===== config.mk =====
export PLATFORM = asap7
export DESIGN_NAME = writeback_unit
export DESIGN_NICKNAME = d
export VERILOG_FILES = /design/src/rtl/writeback_unit.sv
export SDC_FILE = /design/constraint.sdc
export NUM_CORES = 1
export LEC_CHECK = 0
export BUFFER_PORTS_ARGS = -buffer_cell BUFx4_ASAP7_75t_R
export CAP_MARGIN = 10
export CORE_UTILIZATION = 25
export CORNER = BC
export CTS_CLUSTER_DIAMETER = 25
export CTS_CLUSTER_SIZE = 40
export DETAILED_ROUTE_END_ITERATION = 8
export HOLD_SLACK_MARGIN = 2.0
export PLACE_DENSITY = 0.45
export SYNTH_ARGS = -nofsm -noshare
export SYNTH_HDL_FRONTEND = slang
export SYNTH_SLANG_ARGS = --single-unit

===== constraint.sdc =====
# times in ps, capacitances in fF
create_clock -name clk -period 210 [get_ports clk]
set_input_delay 63 -clock clk [delete_from_list [all_inputs] [get_ports clk]]
set_output_delay 63 -clock clk [all_outputs]
set_load 5 [all_outputs]

===== src/rtl/writeback_unit.sv =====
// writeback_unit: commits decoder results to A/D/PC, issues stalled data-memory writes, counts retirements.
module writeback_unit #(
  parameter int DATA_W = 16,
  parameter int CNT_W  = 16
) (
  input  logic              clk,
  input  logic              rst,
  input  logic              instr_valid,
  output logic              instr_ready,
  input  logic              imm,
  input  logic [DATA_W-1:0] out,
  input  logic [2:0]        dst,
  input  logic              jmp,
  output logic [DATA_W-1:0] a_reg,
  output logic [DATA_W-1:0] d_reg,
  output logic [DATA_W-1:0] pc,
  output logic              mem_we,
  output logic [DATA_W-1:0] mem_addr,
  output logic [DATA_W-1:0] mem_wdata,
  input  logic              mem_ack,
  output logic [CNT_W-1:0]  retired
);
  typedef enum logic {READY, MEM_WAIT} state_t;
  state_t state, state_n;
  logic accept, wr_mem;
  assign accept      = (state == READY) && instr_valid;
  assign wr_mem      = !imm && dst[0];
  assign instr_ready = (state == READY);
  always_comb begin
    state_n = state;
    state_n = (state == READY) ? ((accept && wr_mem) ? MEM_WAIT : READY)
                               : (mem_ack ? READY : MEM_WAIT);
  end
  always_ff @(posedge clk) begin
    if (rst) begin
      state     <= READY;
      a_reg     <= '0;
      d_reg     <= '0;
      pc        <= '0;
      retired   <= '0;
      mem_we    <= 1'b0;
      mem_addr  <= '0;
      mem_wdata <= '0;
    end else begin
      state <= state_n;
      if (accept) begin
        a_reg   <= (imm || dst[2]) ? out : a_reg;
        d_reg   <= (!imm && dst[1]) ? out : d_reg;
        // jump target is the pre-edge A even when A is rewritten on this edge
        pc      <= (!imm && jmp) ? a_reg : pc + DATA_W'(1);
        retired <= retired + CNT_W'(1);
        if (wr_mem) begin
          mem_we    <= 1'b1;
          mem_addr  <= a_reg;
          mem_wdata <= out;
        end
      end else if (state == MEM_WAIT && mem_ack) begin
        mem_we <= 1'b0;
      end
    end
  end
endmodule


===== asap7_excerpts/config.mk =====
# Excerpt of asap7/config.mk
# The design's config.mk overrides what is set with ?=.
export DONT_USE_CELLS          = *x1p*_ASAP7* *xp*_ASAP7*
export DONT_USE_CELLS          += SDF* ICG*
export IO_PLACER_H             ?= M4
export IO_PLACER_V             ?= M5
export MIN_ROUTING_LAYER       ?= M2
export MIN_CLK_ROUTING_LAYER   ?= M4
export MAX_ROUTING_LAYER       ?= M7

===== asap7_excerpts/tech.lef =====
# Excerpt of asap7/lef/asap7_tech_1x_201209.lef
LAYER M2
  TYPE ROUTING ;
  DIRECTION HORIZONTAL ;
  WIDTH 0.018 ;
  PITCH 0.045 0.036 ;
END M2
LAYER M3
  TYPE ROUTING ;
  DIRECTION VERTICAL ;
  PITCH 0.036 ;
  WIDTH 0.018 ;
END M3
LAYER M4
  TYPE ROUTING ;
  DIRECTION HORIZONTAL ;
  PITCH 0.048 ;
  WIDTH 0.024 ;
END M4
LAYER M5
  TYPE ROUTING ;
  DIRECTION VERTICAL ;
  PITCH 0.048 ;
  WIDTH 0.024 ;
END M5
LAYER M6
  TYPE ROUTING ;
  DIRECTION HORIZONTAL ;
  PITCH 0.064 ;
  WIDTH 0.032 ;
END M6
LAYER M7
  TYPE ROUTING ;
  DIRECTION VERTICAL ;
  PITCH 0.064 ;
  WIDTH 0.032 ;
  TYPE ROUTING ;
  DIRECTION VERTICAL ;
END M7
# Excerpt of asap7/lef/asap7sc7p5t_28_R_1x_220121a.lef
SITE asap7sc7p5t
  CLASS CORE ;
  SIZE 0.054 BY 0.270 ;
END asap7sc7p5t

===== asap7_excerpts/setRC.tcl =====
# Excerpt of asap7/setRC.tcl
# kohm/um and fF/um, for estimates until the routed wires are extracted.
set_layer_rc -layer M2 -resistance 4.62311E-02 -capacitance 1.84542E-01
set_layer_rc -layer M3 -resistance 3.63251E-02 -capacitance 1.53955E-01
set_layer_rc -layer M4 -resistance 2.03083E-02 -capacitance 1.89434E-01
set_layer_rc -layer M5 -resistance 1.93005E-02 -capacitance 1.71593E-01
set_layer_rc -layer M6 -resistance 1.18619E-02 -capacitance 1.76146E-01
set_layer_rc -layer M7 -resistance 1.25311E-02 -capacitance 1.47030E-01
set_wire_rc -signal -resistance 3.23151E-02 -capacitance 1.73323E-01
set_wire_rc -clock -resistance 5.13971E-02 -capacitance 1.44549E-01

===== asap7_excerpts/cells.lib =====
/* Excerpt of the cell library that the flow read, with its values unchanged. It holds, for a
   selection of cell families, the type with the most total area after synthesis of the first run.
   Some cells of the worst setup path after synthesis of the first run are included. Delay tables
   are given for some arcs of that path, cut to the rows and columns near its slews and loads. Of an
   arc's conditions, only those that set its delay on the path are kept. Units and nominal
   conditions, the same in each file, are given once. Other cells, attributes and tables are
   omitted. */
/* asap7/lib/NLDM/asap7sc7p5t_INVBUF_RVT_FF_nldm_220122.lib.gz */
library (asap7sc7p5t_INVBUF_RVT_FF_nldm_211120) {
  delay_model : table_lookup;
  capacitive_load_unit (1,ff);
  leakage_power_unit : "1pW";
  time_unit : "1ps";
  voltage_unit : "1V";
  nom_temperature : 0;
  nom_voltage : 0.77;
  operating_conditions (PVT_0P77V_0C) {
    process : 1;
    temperature : 0;
    voltage : 0.77;
  }
  lu_table_template (delay_template_7x7_x1) {
    variable_1 : input_net_transition;
    variable_2 : total_output_net_capacitance;
  }
  cell (BUFx2_ASAP7_75t_R) {
    area : 0.0729;
    pin (Y) {
      direction : output;
      function : "A";
      timing () {
        related_pin : "A";
        timing_sense : positive_unate;
        timing_type : combinational;
        cell_rise (delay_template_7x7_x1) {
          index_1 ("10, 20");
          index_2 ("2.88, 5.76, 11.52");
          values ( \
            "16.6819, 20.7855, 28.5441", \
            "19.4002, 23.4934, 31.2509" \
          );
        }
      }
    }
    pin (A) {
      direction : input;
      capacitance : 0.577042;
      rise_capacitance : 0.577042;
      fall_capacitance : 0.576706;
    }
  }
  cell (INVx1_ASAP7_75t_R) {
    area : 0.04374;
    pin (Y) {
      direction : output;
      function : "!A";
      timing () {
        related_pin : "A";
        timing_sense : negative_unate;
        timing_type : combinational;
        cell_rise (delay_template_7x7_x1) {
          index_1 ("10, 20");
          index_2 ("5.76, 11.52");
          values ( \
            "20.1878, 35.2695", \
            "23.6779, 38.7117" \
          );
        }
      }
    }
    pin (A) {
      direction : input;
      capacitance : 0.683716;
      rise_capacitance : 0.683678;
      fall_capacitance : 0.683716;
    }
  }
}
/* asap7/lib/NLDM/asap7sc7p5t_OA_RVT_FF_nldm_211120.lib.gz */
library (asap7sc7p5t_OA_RVT_FF_nldm_211120) {
  lu_table_template (delay_template_7x7_x1) {
    variable_1 : input_net_transition;
    variable_2 : total_output_net_capacitance;
  }
  cell (OA211x2_ASAP7_75t_R) {
    area : 0.11664;
    leakage_power () {
      value : 109.87;
    }
    pin (Y) {
      direction : output;
      function : "(A1 * B * C) + (A2 * B * C)";
      timing () {
        related_pin : "B";
        timing_sense : positive_unate;
        timing_type : combinational;
        when : "(A1 * A2 * C)";
        cell_fall (delay_template_7x7_x1) {
          index_1 ("5, 10, 20");
          index_2 ("1.44, 2.88");
          values ( \
            "25.5709, 28.4498", \
            "27.1545, 30.0301", \
            "30.2822, 33.1619" \
          );
        }
      }
    }
    pin (A1) {
      direction : input;
      capacitance : 0.541166;
      rise_capacitance : 0.536639;
      fall_capacitance : 0.541166;
    }
    pin (A2) {
      direction : input;
      capacitance : 0.570419;
      rise_capacitance : 0.570067;
      fall_capacitance : 0.570419;
    }
    pin (B) {
      direction : input;
      capacitance : 0.437017;
      rise_capacitance : 0.437017;
      fall_capacitance : 0.430291;
    }
    pin (C) {
      direction : input;
      capacitance : 0.447261;
      rise_capacitance : 0.447261;
      fall_capacitance : 0.439142;
    }
  }
}
/* asap7/lib/NLDM/asap7sc7p5t_SIMPLE_RVT_FF_nldm_211120.lib.gz */
library (asap7sc7p5t_SIMPLE_RVT_FF_nldm_250407) {
  lu_table_template (delay_template_7x7) {
    variable_1 : input_net_transition;
    variable_2 : total_output_net_capacitance;
  }
  cell (NAND2x1_ASAP7_75t_R) {
    area : 0.08748;
    cell_leakage_power : 73.0228;
    leakage_power () {
      value : 73.0228;
    }
    pin (Y) {
      direction : output;
      function : "(!A) + (!B)";
      timing () {
        related_pin : "B";
        timing_sense : negative_unate;
        timing_type : combinational;
        cell_fall (delay_template_7x7) {
          index_1 ("20, 40, 80");
          index_2 ("0.72, 1.44, 2.88");
          values ( \
            "7.52647, 9.95867, 13.8238", \
            "9.01385, 12.2779, 17.3905", \
            "10.4924, 14.7092, 21.5665" \
          );
        }
      }
    }
    pin (A) {
      direction : input;
      capacitance : 1.07898;
      rise_capacitance : 1.07898;
      fall_capacitance : 1.04531;
    }
    pin (B) {
      direction : input;
      capacitance : 1.08055;
      rise_capacitance : 1.07894;
      fall_capacitance : 1.08055;
    }
  }
}
/* asap7/lib/NLDM/asap7sc7p5t_SEQ_RVT_FF_nldm_220123.lib */
library (asap7sc7p5t_SEQ_RVT_FF_nldm_220123) {
  cell (DFFHQNx1_ASAP7_75t_R) {
    area : 0.2916;
    leakage_power () {
      value : 150.698;
    }
    pin (QN) {
      direction : output;
      function : "IQN";
    }
    pin (CLK) {
      direction : input;
      capacitance : 0.52201;
      rise_capacitance : 0.517449;
      fall_capacitance : 0.52201;
    }
    pin (D) {
      direction : input;
      capacitance : 0.62135;
      rise_capacitance : 0.62135;
      fall_capacitance : 0.619256;
    }
    ff (IQN,IQNN) {
      clocked_on : "CLK";
      next_state : "!D";
    }
  }
}

Word-level counts from Yosys, hierarchy flattened
Cells that the tools add are included.
Widths: inputs -> output; s select.
{"block": "word_totals", "reg_bits": 98, "inputBits": 25, "output_inout_bits": 98, "wordCells": 32}
{"block": "op_classes", "addsub": 2, "eq_ne": 1, "n_mux": 7, "n_bitwise": 1, "reduce_logical": 13}
{"op": "$add 16x1->16 const B", "n": 2}
{"op": "$mux 16", "n": 1}
{"op": "$reduce_and 2->1", "n": 4}
{"op": "$logic_and 1x1->1", "n": 6}
{"op": "$mux 1", "n": 6}
{"op": "$ne 2x1->1 const B", "n": 1}
{"op": "$reduce_bool 2->1", "n": 1}
{"op": "$logic_not 1->1", "n": 1}
{"op": "$logic_or 1x1->1", "n": 1}
{"op": "$not 1->1", "n": 1}

Depth between registers and ports, before layout
Gate-level depths: netlist of the first run.
{"block": "depth", "depth_word": 5, "depth_mapped": 7}

Worst setup path before layout of the first run
No wires, ideal clock.
{"block": "synth_timing", "path_type": "input to register", "start": "input port imm", "end": "register mem_addr[10]", "setup_ps": 10.1, "arrival_ps": 203.0, "required_time_ps": 199.9, "slack_ps": -3.1, "path_stages": 7, "n_path_buf": 3, "cell_sequence": "BUFx2 > INVx1 > AND3x1 > BUFx3 > BUFx2 > NAND2x1 > OA211x2"}
{"block": "synth_between", "elab_chain_len": 3}
{"element": "start: declaration", "line": "10", "text": "input logic imm,"}
{"element": "$logic_not 1->1", "line": "27", "text": "assign wr_mem = !imm && dst[0];"}
{"element": "$logic_and 1x1->1", "line": "27"}
{"element": "$reduce_and 2->1 (no source line)"}
{"element": "end signal: assignment", "line": "54", "text": "mem_addr <= a_reg;"}
{"element": "end: declaration", "line": "18", "text": "output logic [DATA_W-1:0] mem_addr,"}
Every way passes these cells.
A chain may end at the register's enable or synchronous reset.

Worst setup path after layout of the first run
{"block": "layout_timing", "start": "register a_reg[2]", "end": "output port a_reg[2]"}
{"element": "start: declaration", "line": "14", "text": "output logic [DATA_W-1:0] a_reg,"}
{"element": "start signal: assignment", "line": "47", "text": "a_reg <= (imm || dst[2]) ? out : a_reg;"}
No word-level cell between the ends.

The excerpt's cells in the synthesized netlist of the first run
{"cell_type": "DFFHQNx1", "n": 98, "area_um2": 28.577}
{"cell_type": "OA211x2", "n": 72, "area_um2": 8.398}
{"cell_type": "NAND2x1", "n": 52, "area_um2": 4.549}
{"cell_type": "INVx1", "n": 103, "area_um2": 4.505}
{"cell_type": "BUFx2", "n": 35, "area_um2": 2.552}
{"cell_type": "types not in the excerpt (28)", "n": 173, "area_um2": 18.210}
{"cell_type": "all cells", "n": 533, "area_um2": 66.791}

Cell delays on the worst setup path before layout of the first run
No wires, ideal clock.
{"block": "synth_path_start", "path_type": "input to register", "port_arrival_ps": 63.0}
{"cell_type": "BUFx2", "pins": "A to Y", "edges": "fall to fall", "input_slew_ps": 0.0, "output_load_fF": 4.33, "cell_delay_ps": 15.9, "t_out_ps": 78.9}
{"cell_type": "INVx1", "pins": "A to Y", "edges": "fall to rise", "input_slew_ps": 13.9, "output_load_fF": 5.85, "cell_delay_ps": 21.8, "t_out_ps": 100.7}
{"cell_type": "AND3x1", "pins": "A to Y", "edges": "rise to rise", "input_slew_ps": 36.8, "output_load_fF": 0.69, "cell_delay_ps": 22.6, "t_out_ps": 123.3}
{"cell_type": "BUFx3", "pins": "A to Y", "edges": "rise to rise", "input_slew_ps": 9.6, "output_load_fF": 6.62, "cell_delay_ps": 18.3, "t_out_ps": 141.6}
{"cell_type": "BUFx2", "pins": "A to Y", "edges": "rise to rise", "input_slew_ps": 16.4, "output_load_fF": 10.28, "cell_delay_ps": 28.6, "t_out_ps": 170.2}
{"cell_type": "NAND2x1", "pins": "B to Y", "edges": "rise to fall", "input_slew_ps": 33.3, "output_load_fF": 0.43, "cell_delay_ps": 7.3, "t_out_ps": 177.5}
{"cell_type": "OA211x2", "pins": "B to Y", "edges": "fall to fall", "input_slew_ps": 9.9, "output_load_fF": 0.62, "cell_delay_ps": 25.5, "t_out_ps": 203.0}
{"block": "synth_path_end", "arrival_ps": 203.0, "required_time_ps": 199.9, "slack_ps": -3.1}

==> results of run 1 <==
==> layer usage <==
| layer | global-route usage (%) | vias up | share of wire, % |
|---|---|---|---|
| M1 | - | 2063 | - |
| M2 | 14.36 | 2796 | 43 |
| M3 | 11.52 | 284 | 46 |
| M4 | 2.332 | 63 | 7.8 |
| M5 | 1.911 | 0 | 3.7 |
| M6 | 0 | 0 | 0 |
| M7 | 0 | - | 0 |
==> stage by stage <==
step           instance area [um^2]  power [W]  setup slack [ps]
6_report                      86.44   0.001578             5.990
5_1_grt                       86.44   0.001624            0.1795
4_1_cts                       85.57   0.001587            0.2189
3_5_place_dp                  83.24   0.001117             4.814
3_3_place_gp                  83.24   0.001117             5.670
2_1_floorplan                 66.82   0.001002             6.410
==> area by class of cell <==
| type | instances | area share (%) |
|---|---|---|
| Clock buffer | 13 | 2.058 |
| Clock inverter | 3 | 0.6072 |
| Inverter | 103 | 5.279 |
| Sequential cell | 98 | 33.14 |
| Tap cell | 120 | 4.048 |
| Multi-Input combinational cell | 293 | 35.50 |
| Timing Repair Buffer | 164 | 19.36 |
==> cell usage in the layout, fill, tap and decap left out, types with 7 or more instances in the layout <==
master / instances
AND2x2: 7
AND3x1: 16
OAI21x1: 16
INVx1: 99
OR2x2: 22
NAND2x1: 52
DFFHQNx1: 93
OR4x1: 11
AO21x1: 16
OA21x2: 10
OR3x1: 23
BUFx6f: 10
BUFx4: 129
OA211x2: 72
BUFx3: 32
==> power groups by stage <==
stage,Clock [W],Combinational (W),Sequential (W)
5_1_grt,0.000515,0.000334,0.000775
4_1_cts,0.000497,0.000317,0.000773
3_3_place_gp,0,0.000315,0.000801
3_5_place_dp,0,0.000316,0.000801
6_report,0.000486,0.000320,0.000772
2_1_floorplan,0,0.000203,0.000799
==> cells by family after synthesis <==
kind of cell | count (synthesis) | share of synthesized area, %
AOI/OAI and AO/OA | 133 | 23.14
xor gates and xnor gates | 4 | 0.9605
buffers and inverters | 142 | 11.26
DFF | 98 | 42.79
and+or+nand+nor | 156 | 21.85
==> worst max-delay path by stage <==
stage                      from            to  slack (ps)
floorplan                   imm  mem_addr[10]           6
global placement    instr_valid    retired[8]           6
detailed placement  instr_valid    retired[8]           5
CTS                  retired[8]    retired[8]         0.2
global route          a_reg[12]     a_reg[12]         0.2
finish                 a_reg[2]      a_reg[2]           6
==> worst register-to-register path: stages (launching register included) <==
cell and delay [ps]:
DFFHQNx1 40, BUFx3 15, OR5x1 40, BUFx6f 20
OR3x1 27, OR5x1 37, NAND3x1 13
==> repair_timing <==
action | CTS | global route
gates resized for setup | 2 | 6
endpoints found under the setup margin | 2 | 10
pin swaps | 0 | 0
gates cloned | 0 | 0
setup buffers | 0 | 9
hold endpoints to repair | 0 | 0
==> results by group, run 1 <==
Synthesis
  • Number of distinct library cells after synthesis: 33
  • Cell type with the largest total area after synthesis: DFFHQNx1
  • Proportion of synthesized chip area in sequential cells: 42.79%
  • Post-synthesis cell count: 533
  • Cell types occupying the most area after synthesis: DFFHQNx1 (43%), OA211x2 (13%), NAND2x1 (6.8%), INVx1 (6.7%), BUFx2 (3.8%)
  • Most frequent cell after synthesis: INVx1
  • Net Count, Synth: 558
  • Yosys warning count: 1
  • Top cells by count, synth: INVx1 (103), DFFHQNx1 (98), OA211x2 (72)
  • Predominant post-synthesis flop cell: DFFHQNx1
  • Total standard cell area after synthesis: 66.79 um^2
  • Mean instance size in the synthesized netlist: 0.1253 um^2
  • Fraction of registers with async set or reset after synthesis: 0%
  • Post-synthesis register bit count: 98
  • Share of the synthesized area in the top cell type: 42.79%

Worst setup path
  • Worst Setup Start Kind: flop
  • Depth of the worst register-to-register path: 6
  • WP depth: 2
  • Origin of the critical flop-to-flop path: pc[4]
  • Setup slack of the worst register-to-register path: 6 ps
  • Crit path cell chain: INVx1, BUFx4
  • Required time of the critical path: 147 ps
  • Maximum fanout count along the critical path: 4
  • Worst endpoint data arrival time: 141 ps
  • Type of the setup path with the least slack: flop to output pin
  • Standard cell with the maximum stage delay on the critical path: DFFHQNx1
  • Max incr delay on CP: 54 ps
  • Worst path top cell family by delay: flip-flops
  • R2R Path End: pc[11]
  • Number of buffers and inverters on the critical path: 2
  • Nature of the critical path endpoint: output pin

Detailed routing
  • M4 Wirelength: 136 um
  • Number of search-and-repair iterations in the first detailed-routing pass: 4
  • Routed wire length per instance: 2.184 um
  • Detail Route M3 WL: 790 um
  • Vias per cell: 6.557
  • Total length of routed wires: 1734 um
  • Violation count after the first detailed-route iteration: 137
  • Remaining antenna violation count: 0
  • Wire length on M2: 742 um
  • Via count: 5206
  • Post-route DRC violation count: 0

Pwr
  • Part of the power in registers: 49.0%
  • Max VDD drop: 0.005538 V
  • NetSw: 0.0004536 W
  • Pint: 0.001124 W
  • Part of the power in combinational logic: 20.3%
  • Pwr dens: 18250 nW/um^2
  • Clock network power share: 30.8%
  • Static Leak: 58.31 nW
  • Switching part of the total: 28.75%

Timing
  • Crit path time final: 204.0 ps
  • Fin. Hold Viols: 0
  • FMAX: 4902 MHz
  • Max Transition Viols Final: 0
  • Final setup violation count: 0
  • Setup TNS: 0 ps
  • Worst hold slack across all endpoints: 36.48 ps
  • Least-Margin Pin Slew: 54.94 ps
  • RSZ-0062 raised after global routing: no
  • Final worst path period share: 97.15%
  • Worst slew slack as a fraction of its limit: 82.83%
  • Clock Skews: 4.972 ps

Die
  • Die height: 18.35 um
  • Row Count: 60
  • Initial core utilization: 25.28%
  • Width of the die: 18.35 um
  • Placeable core region: 264.2 um^2
  • Die area: 336.5 um^2
  • Top-level port count: 123

Finish
  • Post-layout net count: 694
  • Area occupied by multi-input gates: 30.69 um^2
  • Layout overhead on the synthesized area: 29.43%
  • N_diodes: 0
  • Fraction of layout instances using a drive strength above 1: 45.85%
  • Cell Count, Final, Fillers Out: 794
  • Total of fill cells in the finished design: 1305
  • Sequential standard cell area: 28.65 um^2
  • Post-layout utilization of the core: 32.72%

Clock network
  • Hold_buf cts: 0
  • Count of clock tree sinks: 98
  • Clock H-tree levels: 3
  • Clock transition at the registers of the reported paths: 25 ps
  • Clock tree buffer depth: 2
  • Clock Latency Late Sink: 51 ps
  • Cts bufs inserted: 9
  • Clock tree from TritonCTS: done
  • CTS Root Buffer Type: BUFx4

Place
  • Placed instance count: 769
  • Port-buffer cells: 122
  • Hpwl dp: 1336 um
  • Weighted congestion reported at the end of routability-driven placement: 0.5435

Hold path
  • Hold crit path type: input pin to flop
  • Hold Path Cell Cnt: 2
  • Startpoint of the worst hold path: out[2]
  • Hold-critical path endpoint: a_reg[2]

Global route
  • GR Overflow Total: 0
  • Overall fraction of global-route tracks in use: 6.132%
  • Global-route wire length before repair: 2635 um
  • Largest net degree at the start of global routing: 54
  • Via count of the first global-routing pass: 4962

Run
  • Max-cap violation count: 0

Run status
  • Run status: complete, no violations
No activity file was read; power rests on OpenSTA's default activity.
==> run 2: changes to the inputs <==
--- a/config.mk
+++ b/config.mk
@@ -9,6 +9,7 @@
 export CAP_MARGIN = 10
 export CORE_UTILIZATION = 25
 export CORNER = BC
+export CTS_BUF_LIST = BUFx4_ASAP7_75t_R BUFx8_ASAP7_75t_R
 export CTS_CLUSTER_DIAMETER = 25
 export CTS_CLUSTER_SIZE = 40
 export DETAILED_ROUTE_END_ITERATION = 8
==> run 2 against run 1 <==
  * Sequential share of layout area is 0.19 points higher
  * Wire length is 0.29% lower
  * Critical path depth did not move
  * Largest power group unchanged
  * Final cell count fell by 0.13%
  * Final area is 0.57% lower
  * Clock skew shrank 0.11 ps
  * Total power decreased by 4.7%
  * Flip-flop and latch count unchanged
  * Core utilization is 0.19 points lower
==> results by group, run 2 (same netlist as run 1, synthesis figures left out) <==
Finish
  • Most used cells in the layout excluding fill and tap cells: BUFx4 (130), INVx1 (97), DFFHQNx1 (93), OA211x2 (72), NAND2x1 (52)
  • Post-layout net count: 693 (-0.14%)
  • Fraction of layout instances using a drive strength above 1: 46.06% (+0.22 points)
  • N_diodes: 0 (unchanged)
  • Leading cell type in the layout, fill and taps excluded: BUFx4
  • Post-layout utilization of the core: 32.53% (-0.19 points)
  • Total of fill cells in the finished design: 1303 (-0.15%)
  • Layout overhead on the synthesized area: 28.68%

Run
  • Max-cap violation count: 0 (unchanged)

Global route
  • Overall fraction of global-route tracks in use: 6.144% (+0.012 points)
  • Global-route wire length before repair: 2637 um (about the same)
  • GR Overflow Total: 0 (unchanged)
  • Via count of the first global-routing pass: 4963 (+0.020%)
  • Largest net degree at the start of global routing: 54 (unchanged)

Timing
  • Clock Skews: 4.866 ps (-0.1057 ps)
  • Final setup violation count: 0 (unchanged)
  • Setup TNS: 0 ps (unchanged)
  • FMAX: 4893 MHz (-0.18%)
  • Least-Margin Pin Slew: 56.08 ps (+1.140 ps)
  • Crit path time final: 204.4 ps (+0.3670 ps)
  • Fin. Hold Viols: 0 (unchanged)
  • Max Transition Viols Final: 0 (unchanged)
  • Worst slew slack as a fraction of its limit: 82.48% (-0.36 points)
  • Final worst path period share: 97.32% (+0.17 points)
  • RSZ-0062 raised after global routing: no
  • Worst hold slack across all endpoints: 36.34 ps (-0.1386 ps)

Detailed routing
  • Number of search-and-repair iterations in the first detailed-routing pass: 4 (unchanged)
  • Via count: 5174 (-0.61%)
  • Remaining antenna violation count: 0 (unchanged)
  • M4 Wirelength: 142 um (+4.4%)
  • Total length of routed wires: 1729 um (-0.29%)
  • Wire length on M2: 735 um (-0.94%)
  • Violation count after the first detailed-route iteration: 127 (-7.3%)
  • Detail Route M3 WL: 784 um (-0.76%)
  • Routed wire length per instance: 2.180 um (-0.16%)
  • Vias per cell: 6.525 (-0.49%)
  • Post-route DRC violation count: 0 (unchanged)

Clock network
  • Clock tree from TritonCTS: done
  • CTS Root Buffer Type: BUFx4
  • Clock transition at the registers of the reported paths: 25 ps (about the same)
  • Clock Latency Late Sink: 51 ps (about the same)
  • Cts bufs inserted: 9 (unchanged)
  • Count of clock tree sinks: 98 (unchanged)
  • Clock H-tree levels: 3 (unchanged)
  • Clock tree buffer depth: 2 (unchanged)

Pwr
  • NetSw: 0.0004544 W (+0.17%)
  • Max VDD drop: 0.004341 V (-22%)
  • Switching part of the total: 30.24% (+1.5 points)
  • Part of the power in registers: 51.4% (+2.4 points)
  • Part of the power in combinational logic: 21.2% (+0.9 points)
  • Pwr dens: 17490 nW/um^2 (-4.2%)
  • Total power: 0.001503 W (-4.7%)
  • Pint: 0.001048 W (-6.7%)
  • Clock network power share: 27.3% (-3.5 points)
  • Static Leak: 57.71 nW (-1.0%)

Die
  • Die area: 336.5 um^2 (unchanged)
  • Top-level port count: 123 (unchanged)
  • Initial core utilization: 25.28% (unchanged)
  • Width of the die: 18.35 um (unchanged)
  • Placeable core region: 264.2 um^2 (unchanged)
  • Die height: 18.35 um (unchanged)
  • Row Count: 60 (unchanged)

Worst setup path
  • Required time of the critical path: 147 ps (about the same)
  • Worst endpoint data arrival time: 141 ps (about the same)
  • Nature of the critical path endpoint: output pin
  • Maximum fanout count along the critical path: 4 (unchanged)
  • Origin of the critical flop-to-flop path: pc[4]
  • Worst Setup Start Kind: flop
  • Critical path origin: a_reg[2]
  • Setup slack of the worst register-to-register path: 7 ps (about the same)
  • Type of the setup path with the least slack: flop to output pin

Hold path
  • Startpoint of the worst hold path: out[3]
  • Hold crit path type: input pin to flop

Place
  • Hpwl dp: 1336 um (unchanged)
  • Port-buffer cells: 122 (unchanged)
  • Weighted congestion reported at the end of routability-driven placement: 0.5435 (unchanged)

Run status
  • Run status: complete, no violations
run 2: cell types whose count changed in the layout (fill, tap and decap cells not counted):
cell    before  now
INVx2        4    7
INVx1       99   97
BUFx12       1    0
BUFx2        1    0
BUFx24       1    0
BUFx3       32   31
BUFx4      129  130
BUFx4f       3    2
BUFx8        0    1
INVx4        0    1
run 2: path summary, 6_finish.rpt:
| path | to | depth (start not counted) |
|---|---|---|
| worst max-delay path | a_reg[2] | 2 |
| worst min register to register | retired[5] | 2 |
| worst max register to register | pc[11] | 6 |
| worst min-delay path | a_reg[3] | 2 |
run 2: final cells by class:
| class | instances | area (um^2) | share of cell area [%] |
|---|---|---|---|
| inverter | 103 | 4.593 | 5.344 |
| multi-input combinational | 293 | 30.69 | 35.71 |
| sequential | 98 | 28.65 | 33.33 |
| tap | 120 | 3.499 | 4.071 |
| clock inverter | 5 | 0.6707 | 0.7803 |
| timing repair buffer | 163 | 16.65 | 19.37 |
| clock buffer | 11 | 1.196 | 1.391 |
run 2: power by group through the flow:
stage | Clock (W) | Sequential, W | Combinational, W
after floorplan | 0 | 0.000799 | 0.000203
after global placement | 0 | 0.000801 | 0.000315
after detailed placement | 0 | 0.000801 | 0.000316
after CTS | 0.000421 | 0.000773 | 0.000317
after global routing | 0.000440 | 0.000775 | 0.000334
final | 0.000411 | 0.000773 | 0.000319
run 2: critical path: stages (launching register included):
cell and delay, ps:
DFFHQNx1 55, INVx1 11, BUFx4 24
run 2: layer usage:
| metal | share of wire, % | up-vias | GRT usage (%) |
|---|---|---|---|
| M1 | - | 2061 | - |
| M2 | 43 | 2752 | 14.36 |
| M3 | 45 | 291 | 11.52 |
| M4 | 8.2 | 70 | 2.332 |
| M5 | 3.8 | 0 | 1.982 |
| M6 | 0 | 0 | 0 |
| M7 | 0 | - | 0 |
run 2: stage by stage:
stage | instances | cell area [um^2] | setup WS (ps)
2_1_floorplan | 533 | 66.82 | 6.410
3_3_place_gp | 769 | 83.24 | 5.670
3_5_place_dp | 769 | 83.24 | 4.814
4_1_cts | 785 | 85.15 | 0.7210
5_1_grt | 793 | 85.95 | 0.4019
6_report | 793 | 85.95 | 5.623
run 2: repair_timing:
item                                    4_1_cts  5_1_grt
setup buffers                                 0        8
gates resized for setup                       3        7
pin swaps                                     0        0
hold endpoints to repair                      0        0
hold buffers                                  0        0
endpoints found under the setup margin        3       10
